===== config.mk =====
export PLATFORM = ihp-sg13g2
export DESIGN_NAME = alu_seq
export DESIGN_NICKNAME = d
export VERILOG_FILES = /design/src/rtl/alu_pkg.sv /design/src/rtl/alu_mul_seq.sv /design/src/rtl/alu_seq.sv
export SDC_FILE = /design/constraint.sdc
export NUM_CORES = 1
export LEC_CHECK = 0
export ABC_AREA = 0
export BUFFER_PORTS_ARGS = -buffer_cell sg13g2_buf_2
export CAP_MARGIN = 20
export CORE_ASPECT_RATIO = 0.5
export CORE_MARGIN = 20
export CORE_UTILIZATION = 67
export CTS_BUF_LIST = sg13g2_buf_8
export DETAILED_ROUTE_END_ITERATION = 16
export PLACE_DENSITY = 0.95
export SYNTH_ARGS = -nofsm -noshare
export SYNTH_HDL_FRONTEND = slang
export SYNTH_SLANG_ARGS = --single-unit
export TNS_END_PERCENT = 100

===== constraint.sdc =====
create_clock -name clk -period 5.1 [get_ports clk]
set_input_delay 1.02 -clock clk [delete_from_list [all_inputs] [get_ports clk]]
set_output_delay 1.02 -clock clk [all_outputs]
set_load 0.01 [all_outputs]

===== src/rtl/alu_pkg.sv =====
// Shared opcodes, flag bit positions and FSM states for the sequential ALU.
package alu_pkg;

   localparam logic [3:0] OP_ADD  = 4'h0;
   localparam logic [3:0] OP_SUB  = 4'h1;
   localparam logic [3:0] OP_AND  = 4'h2;
   localparam logic [3:0] OP_OR   = 4'h3;
   localparam logic [3:0] OP_XOR  = 4'h4;
   localparam logic [3:0] OP_GTU  = 4'h5;
   localparam logic [3:0] OP_SHLA = 4'h6;
   localparam logic [3:0] OP_SHLB = 4'h7;
   localparam logic [3:0] OP_ADC  = 4'h8;
   localparam logic [3:0] OP_SBB  = 4'h9;
   localparam logic [3:0] OP_SHR  = 4'hA;
   localparam logic [3:0] OP_ASR  = 4'hB;
   localparam logic [3:0] OP_LTS  = 4'hC;
   localparam logic [3:0] OP_MUL  = 4'hD;
   localparam logic [3:0] OP_MULH = 4'hE;
   localparam logic [3:0] OP_RSVD = 4'hF;

   localparam int unsigned FLG_C   = 0;
   localparam int unsigned FLG_Z   = 1;
   localparam int unsigned FLG_GT  = 2;
   localparam int unsigned FLG_OVF = 3;

   typedef enum logic [1:0] {
      StIdle,
      StMul,
      StMdone
   } state_e;

   function automatic logic is_mul_op(input logic [3:0] op);
      return (op == OP_MUL) || (op == OP_MULH);
   endfunction

endpackage


===== src/rtl/alu_mul_seq.sv =====
// Shift-add unsigned multiplier: one iteration per cycle, WIDTH iterations per start.
module alu_mul_seq #(
   parameter int unsigned WIDTH = 8
) (
   input  logic               clk_i,
   input  logic               rst_i,
   input  logic               start_i,
   input  logic [WIDTH-1:0]   a_i,
   input  logic [WIDTH-1:0]   b_i,
   output logic               done_o,
   output logic [2*WIDTH-1:0] prod_o
);

   localparam int unsigned CntW = $clog2(WIDTH + 1);

   logic [WIDTH-1:0]   mcand_q, mcand_d;
   logic [2*WIDTH-1:0] prod_q, prod_d;
   logic [CntW-1:0]    cnt_q, cnt_d;
   logic               run_q, run_d;
   logic [WIDTH:0]     sum;

   // High half accumulates; multiplier bits shift out of the low half.
   always_comb begin
      sum     = {1'b0, prod_q[2*WIDTH-1:WIDTH]} + (prod_q[0] ? {1'b0, mcand_q} : '0);
      done_o  = run_q && (cnt_q == CntW'(WIDTH - 1));
      mcand_d = mcand_q;
      prod_d  = prod_q;
      cnt_d   = cnt_q;
      run_d   = run_q;
      if (start_i) begin
         mcand_d = a_i;
         prod_d  = {{WIDTH{1'b0}}, b_i};
         cnt_d   = '0;
         run_d   = 1'b1;
      end else if (run_q) begin
         prod_d = {sum, prod_q[WIDTH-1:1]};
         cnt_d  = cnt_q + CntW'(1);
         if (done_o) begin
            run_d = 1'b0;
         end
      end
   end

   always_ff @(posedge clk_i or posedge rst_i) begin
      if (rst_i) begin
         mcand_q <= '0;
         prod_q  <= '0;
         cnt_q   <= '0;
         run_q   <= 1'b0;
      end else begin
         mcand_q <= mcand_d;
         prod_q  <= prod_d;
         cnt_q   <= cnt_d;
         run_q   <= run_d;
      end
   end

   assign prod_o = prod_q;

endmodule


===== src/rtl/alu_seq.sv =====
// Handshaked ALU with registered result, persistent flags (ADC/SBB chains) and a
// sequential multiplier.
module alu_seq
   import alu_pkg::*;
#(
   parameter int unsigned WIDTH = 8
) (
   input  logic             clk,
   input  logic             rst,
   input  logic             in_valid,
   output logic             in_ready,
   input  logic [3:0]       in_op,
   input  logic [WIDTH-1:0] in_a,
   input  logic [WIDTH-1:0] in_b,
   output logic             out_valid,
   input  logic             out_ready,
   output logic [WIDTH-1:0] out_result,
   output logic [3:0]       out_flags,
   output logic             busy
);

   state_e             state_q, state_d;
   logic               valid_q, valid_d;
   logic [WIDTH-1:0]   res_q, res_d;
   logic [3:0]         flags_q, flags_d;
   logic               mul_hi_q, mul_gt_q;

   logic               accept, mul_start, mul_done;
   logic [2*WIDTH-1:0] prod;
   logic [WIDTH-1:0]   mul_res;

   logic               a_gt_b, c_in, cin, is_sub;
   logic [WIDTH-1:0]   b_x, alu_res;
   logic [WIDTH:0]     sum;
   logic               alu_c, alu_ovf;

   assign accept    = in_valid && in_ready;
   assign mul_start = accept && is_mul_op(in_op);
   assign mul_res   = mul_hi_q ? prod[2*WIDTH-1:WIDTH] : prod[WIDTH-1:0];

   alu_mul_seq #(
      .WIDTH (WIDTH)
   ) u_mul (
      .clk_i   (clk),
      .rst_i   (rst),
      .start_i (mul_start),
      .a_i     (in_a),
      .b_i     (in_b),
      .done_o  (mul_done),
      .prod_o  (prod)
   );

   assign a_gt_b = in_a > in_b;
   assign c_in   = flags_q[FLG_C];
   assign is_sub = (in_op == OP_SUB) || (in_op == OP_SBB);
   assign b_x    = is_sub ? ~in_b : in_b;

   always_comb begin
      case (in_op)
         OP_SUB:         cin = 1'b1;
         OP_ADC, OP_SBB: cin = c_in;
         default:        cin = 1'b0;
      endcase
   end

   assign sum = {1'b0, in_a} + {1'b0, b_x} + {{WIDTH{1'b0}}, cin};

   always_comb begin
      alu_res = '0;
      alu_c   = c_in;
      alu_ovf = 1'b0;
      case (in_op)
         OP_ADD, OP_SUB, OP_ADC, OP_SBB: begin
            alu_res = sum[WIDTH-1:0];
            alu_c   = sum[WIDTH];
            alu_ovf = (in_a[WIDTH-1] == b_x[WIDTH-1]) && (sum[WIDTH-1] != in_a[WIDTH-1]);
         end
         OP_AND:  alu_res = in_a & in_b;
         OP_OR:   alu_res = in_a | in_b;
         OP_XOR:  alu_res = in_a ^ in_b;
         OP_GTU:  alu_res = WIDTH'(a_gt_b);
         OP_SHLA: begin
            alu_res = {in_a[WIDTH-2:0], 1'b0};
            alu_c   = in_a[WIDTH-1];
         end
         OP_SHLB: begin
            alu_res = {in_b[WIDTH-2:0], 1'b0};
            alu_c   = in_b[WIDTH-1];
         end
         OP_SHR: begin
            alu_res = {1'b0, in_a[WIDTH-1:1]};
            alu_c   = in_a[0];
         end
         OP_ASR: begin
            alu_res = {in_a[WIDTH-1], in_a[WIDTH-1:1]};
            alu_c   = in_a[0];
         end
         OP_LTS:  alu_res = WIDTH'($signed(in_a) < $signed(in_b));
         default: alu_res = '0;
      endcase
   end

   // Output register: drain first, then a load of either source wins.
   always_comb begin
      valid_d = valid_q;
      res_d   = res_q;
      flags_d = flags_q;
      if (valid_q && out_ready) begin
         valid_d = 1'b0;
      end
      if (state_q == StMdone) begin
         valid_d          = 1'b1;
         res_d            = mul_res;
         flags_d[FLG_Z]   = (mul_res == '0);
         flags_d[FLG_GT]  = mul_gt_q;
         flags_d[FLG_OVF] = 1'b0;
      end else if (accept && !is_mul_op(in_op)) begin
         valid_d          = 1'b1;
         res_d            = alu_res;
         flags_d[FLG_C]   = alu_c;
         flags_d[FLG_Z]   = (alu_res == '0);
         flags_d[FLG_GT]  = a_gt_b;
         flags_d[FLG_OVF] = alu_ovf;
      end
   end

   always_ff @(posedge clk or posedge rst) begin
      if (rst) begin
         state_q  <= StIdle;
         valid_q  <= 1'b0;
         res_q    <= '0;
         flags_q  <= '0;
         mul_hi_q <= 1'b0;
         mul_gt_q <= 1'b0;
      end else begin
         state_q <= state_d;
         valid_q <= valid_d;
         res_q   <= res_d;
         flags_q <= flags_d;
         if (mul_start) begin
            mul_hi_q <= (in_op == OP_MULH);
            mul_gt_q <= a_gt_b;
         end
      end
   end

   always_comb begin
      state_d = state_q;
      case (state_q)
         StIdle:  if (mul_start) state_d = StMul;
         StMul:   if (mul_done) state_d = StMdone;
         StMdone: state_d = StIdle;
         default: state_d = StIdle;
      endcase
   end

   always_comb begin
      in_ready   = !rst && (state_q == StIdle) && (!valid_q || out_ready);
      busy       = (state_q == StMul) || (state_q == StMdone);
      out_valid  = valid_q;
      out_result = res_q;
      out_flags  = flags_q;
   end

endmodule


==> flow_summary_export.csv <==
group,metric,value,unit
outcome,status,"complete, no violations",
clocking,ctsResizeCount,0,
power,vdd_drop_max,2.28,mV
timing,slew_headroom,79.1,%
placement,dpl.hpwl,12500,microns
critical_path,crit_chain,"buf_2, buf_1, xor2_1, o21ai_1, o21ai_1, a221oi_1, o21ai_1, a221oi_1, o21ai_1, o21ai_1, a21oi_2, nor4_2, a21o_1",
placement,pre_cts_ws,1.74,ns
clocking,cts_inserted_buffers,9,
synth,synth_nets,604,
timing,rsz0062_at_grt,"no",
cells_and_area,area_delta_synth_final,5.69,%
critical_path,path_class,"input port to flip-flop",
cells_and_area,stdcell_area,7890,sq um
routing,top_layer,"Metal5",
timing,timing.final.ws_setup,1.84,ns
grt,grt_pass1_vias,4309,
routing,routed_wl,16500,microns
timing,worst_pin_slew,0.523,ns
placement,place_inst,611,
routing,vias_per_cell,7.36,
clocking,ctsHtreeMaxLevel,3,
timing,min_period,3.26,ns
timing,setup_viol,0,
job,drv_cap,0,
routing,wl_metal2,7660,microns
grt,grt-ovfl-total,0,
synth,syn_avg_cell_area,12.9,sq um
floorplan,die_area,21700,sq um
critical_path,setup.worst_path.start_class,"input port",
synth,syn_area,7460,sq um
clocking,clock-sinks,46,
critical_path,worst-path-max-fanout,8,
worst_hold_path,min_path_type,"flip-flop to flip-flop",
routing,routed-wl-metal4,1480,microns
synth,ys_seq_area_share,30.2,%
grt,grt_pass1_wl,26800,microns
cells_and_area,nets,646,
grt,grt_antenna_before_repair,0,
routing,antenna_left,0,
critical_path,worst_ep_arrival_time,3.32,ns
routing,drcViolationCount,0,
routing,wl_per_cell,26.5,microns
synth,yosys_register_bits,46,
synth,ys_types,32,
cells_and_area,finalNonFillerCells,622,
synth,yosysWarnings,1,
critical_path,slowest_delay,0.45,ns
critical_path,cpMostUsedCell,"o21ai_1",
critical_path,cp_slowest_cell,"a221oi_1",
timing,final-hold-violation-count,0,
grt,grt_max_degree,9,
critical_path,crit_required,5.16,ns
clocking,clkTransAtPathRegs,0.03,ns
synth,synthTopCellsByArea,"dfrbpq_1 (30%), o21ai_1 (11%), a21oi_1 (5.7%)",
routing,dr_wl_metal3,7340,microns
floorplan,core-area,10700,sq um
floorplan,rows,19,
synth,synth-main-ff-cell,"dfrbpq_1",
synth,synth_top_area_share,30.2,%
timing,drv_fanout,0,
critical_path,endpoint_kind,"flip-flop",
routing,drt_iter0_markers,342,
cells_and_area,drive_above_1_share,8.20,%
timing,fin_tns_setup,0,ns
clocking,cts_root_buf,"buf_8",
cells_and_area,final_util,73.8,%
clocking,tritoncts,"done",
synth,synth_area_leader_cell,"dfrbpq_1",
synth,synthCells,580,
timing,clock_skew,0.00515,ns
floorplan,die-width,189,microns
floorplan,num_tap_cells,0,
timing,timing.fmax,0.306,GHz
clocking,clockBufferDepth,2,
timing,final_max_slew_viol_count,0,
routing,firstDrtPassIters,5,
placement,port_buffers,38,
power,power.density,180,nW/um^2
clocking,cts-hold-fix-buffers,0,
power,p_leak,0.218,uW
clocking,post-cts-setup-buffers,0,
floorplan,ios,39,
floorplan,initial_core_util,69.8,%
clocking,clk_latency,0.17,ns
placement,placed_area,7670,sq um
cells_and_area,diodes,0,
routing,vias,4578,
floorplan,die_height,115,microns
placement,gp_congestion,0.516,
timing,post-route-period-util,64.0,%
grt,grt_usage,10.4,%
## routing by layer
layer | vias up | global-route usage (%)
Metal1 | 2159 | -
Metal2 | 2114 | 26.4
Metal3 | 296 | 15.9
Metal4 | 9 | 0.853
Metal5 | - | 0
## stage by stage
stage	hold slack [ns]	total power (uW)
5_1_grt	0.295	1480
3_3_place_gp	0.269	1160
6_report	0.276	1420
2_1_floorplan	0.250	1050
4_1_cts	0.281	1410
3_5_place_dp	0.265	1180
## cells by family after synthesis
kind of cell	Yosys count	synth area share (%)
xor gates and xnor gates	38	7.39
muxes	16	3.89
DFF	46	30.2
buffers and inverters	84	8.73
and+or+nand+nor	198	23.1
AOI/OAI and AO/OA	198	26.7
## cell usage in the layout, fill, tap and decap left out, drive strengths merged
cell | netlist | layout
nand3b | 1 | 1
nor3 | 19 | 19
or4 | 1 | 1
xnor2 | 25 | 25
dfrbpq | 46 | 46
buf | 56 | 96
nand2 | 54 | 54
o21ai | 89 | 89
a21oi | 48 | 48
a21o | 14 | 14
mux2 | 16 | 16
a221oi | 16 | 16
xor2 | 13 | 13
and2 | 13 | 13
or2 | 7 | 7
inv | 28 | 30
nor2b | 13 | 13
nand3 | 8 | 8
nand4 | 9 | 9
and3 | 2 | 2
and4 | 2 | 2
nand2b | 14 | 14
a22oi | 31 | 31
nor2 | 39 | 39
or3 | 2 | 2
nor4 | 14 | 14
## synth_stat cells (16+ instances only)
cell type  instances
a221oi_1          16
buf_1             43
nand2_1           54
nor3_1            19
a22oi_1           31
nor2_1            37
inv_1             28
mux2_1            16
dfrbpq_1          46
xnor2_1           25
a21oi_1           47
o21ai_1           89
## worst max-delay path, delay by kind of cell
| family | cells | cell delay [ns] |
|---|---|---|
| buffers and inverters | 2 | 0.24 |
| AND/OR/NAND/NOR | 1 | 0.15 |
| AO/OA/AOI/OAI | 9 | 1.71 |
| XOR/XNOR | 1 | 0.19 |
## report_power, final
part / switching [uW] / internal (uW) / total (uW)
clock: 89.4 / 131 / 220
combinational: 260 / 190 / 451
sequential: 80.9 / 666 / 746
## state kept, by name (all words and copies together) (netlist names)
register       count
out_flags          4
u_mul.prod_o      16
out_valid          1
state_q            2
u_mul.mcand_q      8
u_mul.cnt_q        4
out_result         8
mul_gt_q           1
u_mul.run_q        1
mul_hi_q           1
## path summary, 6_finish.rpt
| kind | from | end | slack, ns | depth (start not counted) |
|---|---|---|---|---|
| worst max register to register | out_flags[0] | out_flags[1] | 2.74 | 11 |
| min in group asynchronous | rst | u_mul.prod_o[14] | 1.21 | 2 |
| worst min-delay path | u_mul.cnt_q[3] | state_q[1] | 0.28 | 1 |
| max in group asynchronous | rst | u_mul.prod_o[15] | 3.15 | 5 |
| worst min register to register | u_mul.cnt_q[3] | state_q[1] | 0.28 | 1 |
| worst max-delay path | in_b[1] | out_flags[1] | 1.84 | 13 |
## cell type report
type / count / area (sq um)
flip-flops and latches: 46 / 2250
multi-input cells: 450 / 4560
clock buffers: 9 / 212
repair buffers: 87 / 700
clock inverters: 2 / 10.9
fillers: 506 / 2800
inverters: 28 / 152
(Power assumes the default switching activity.)
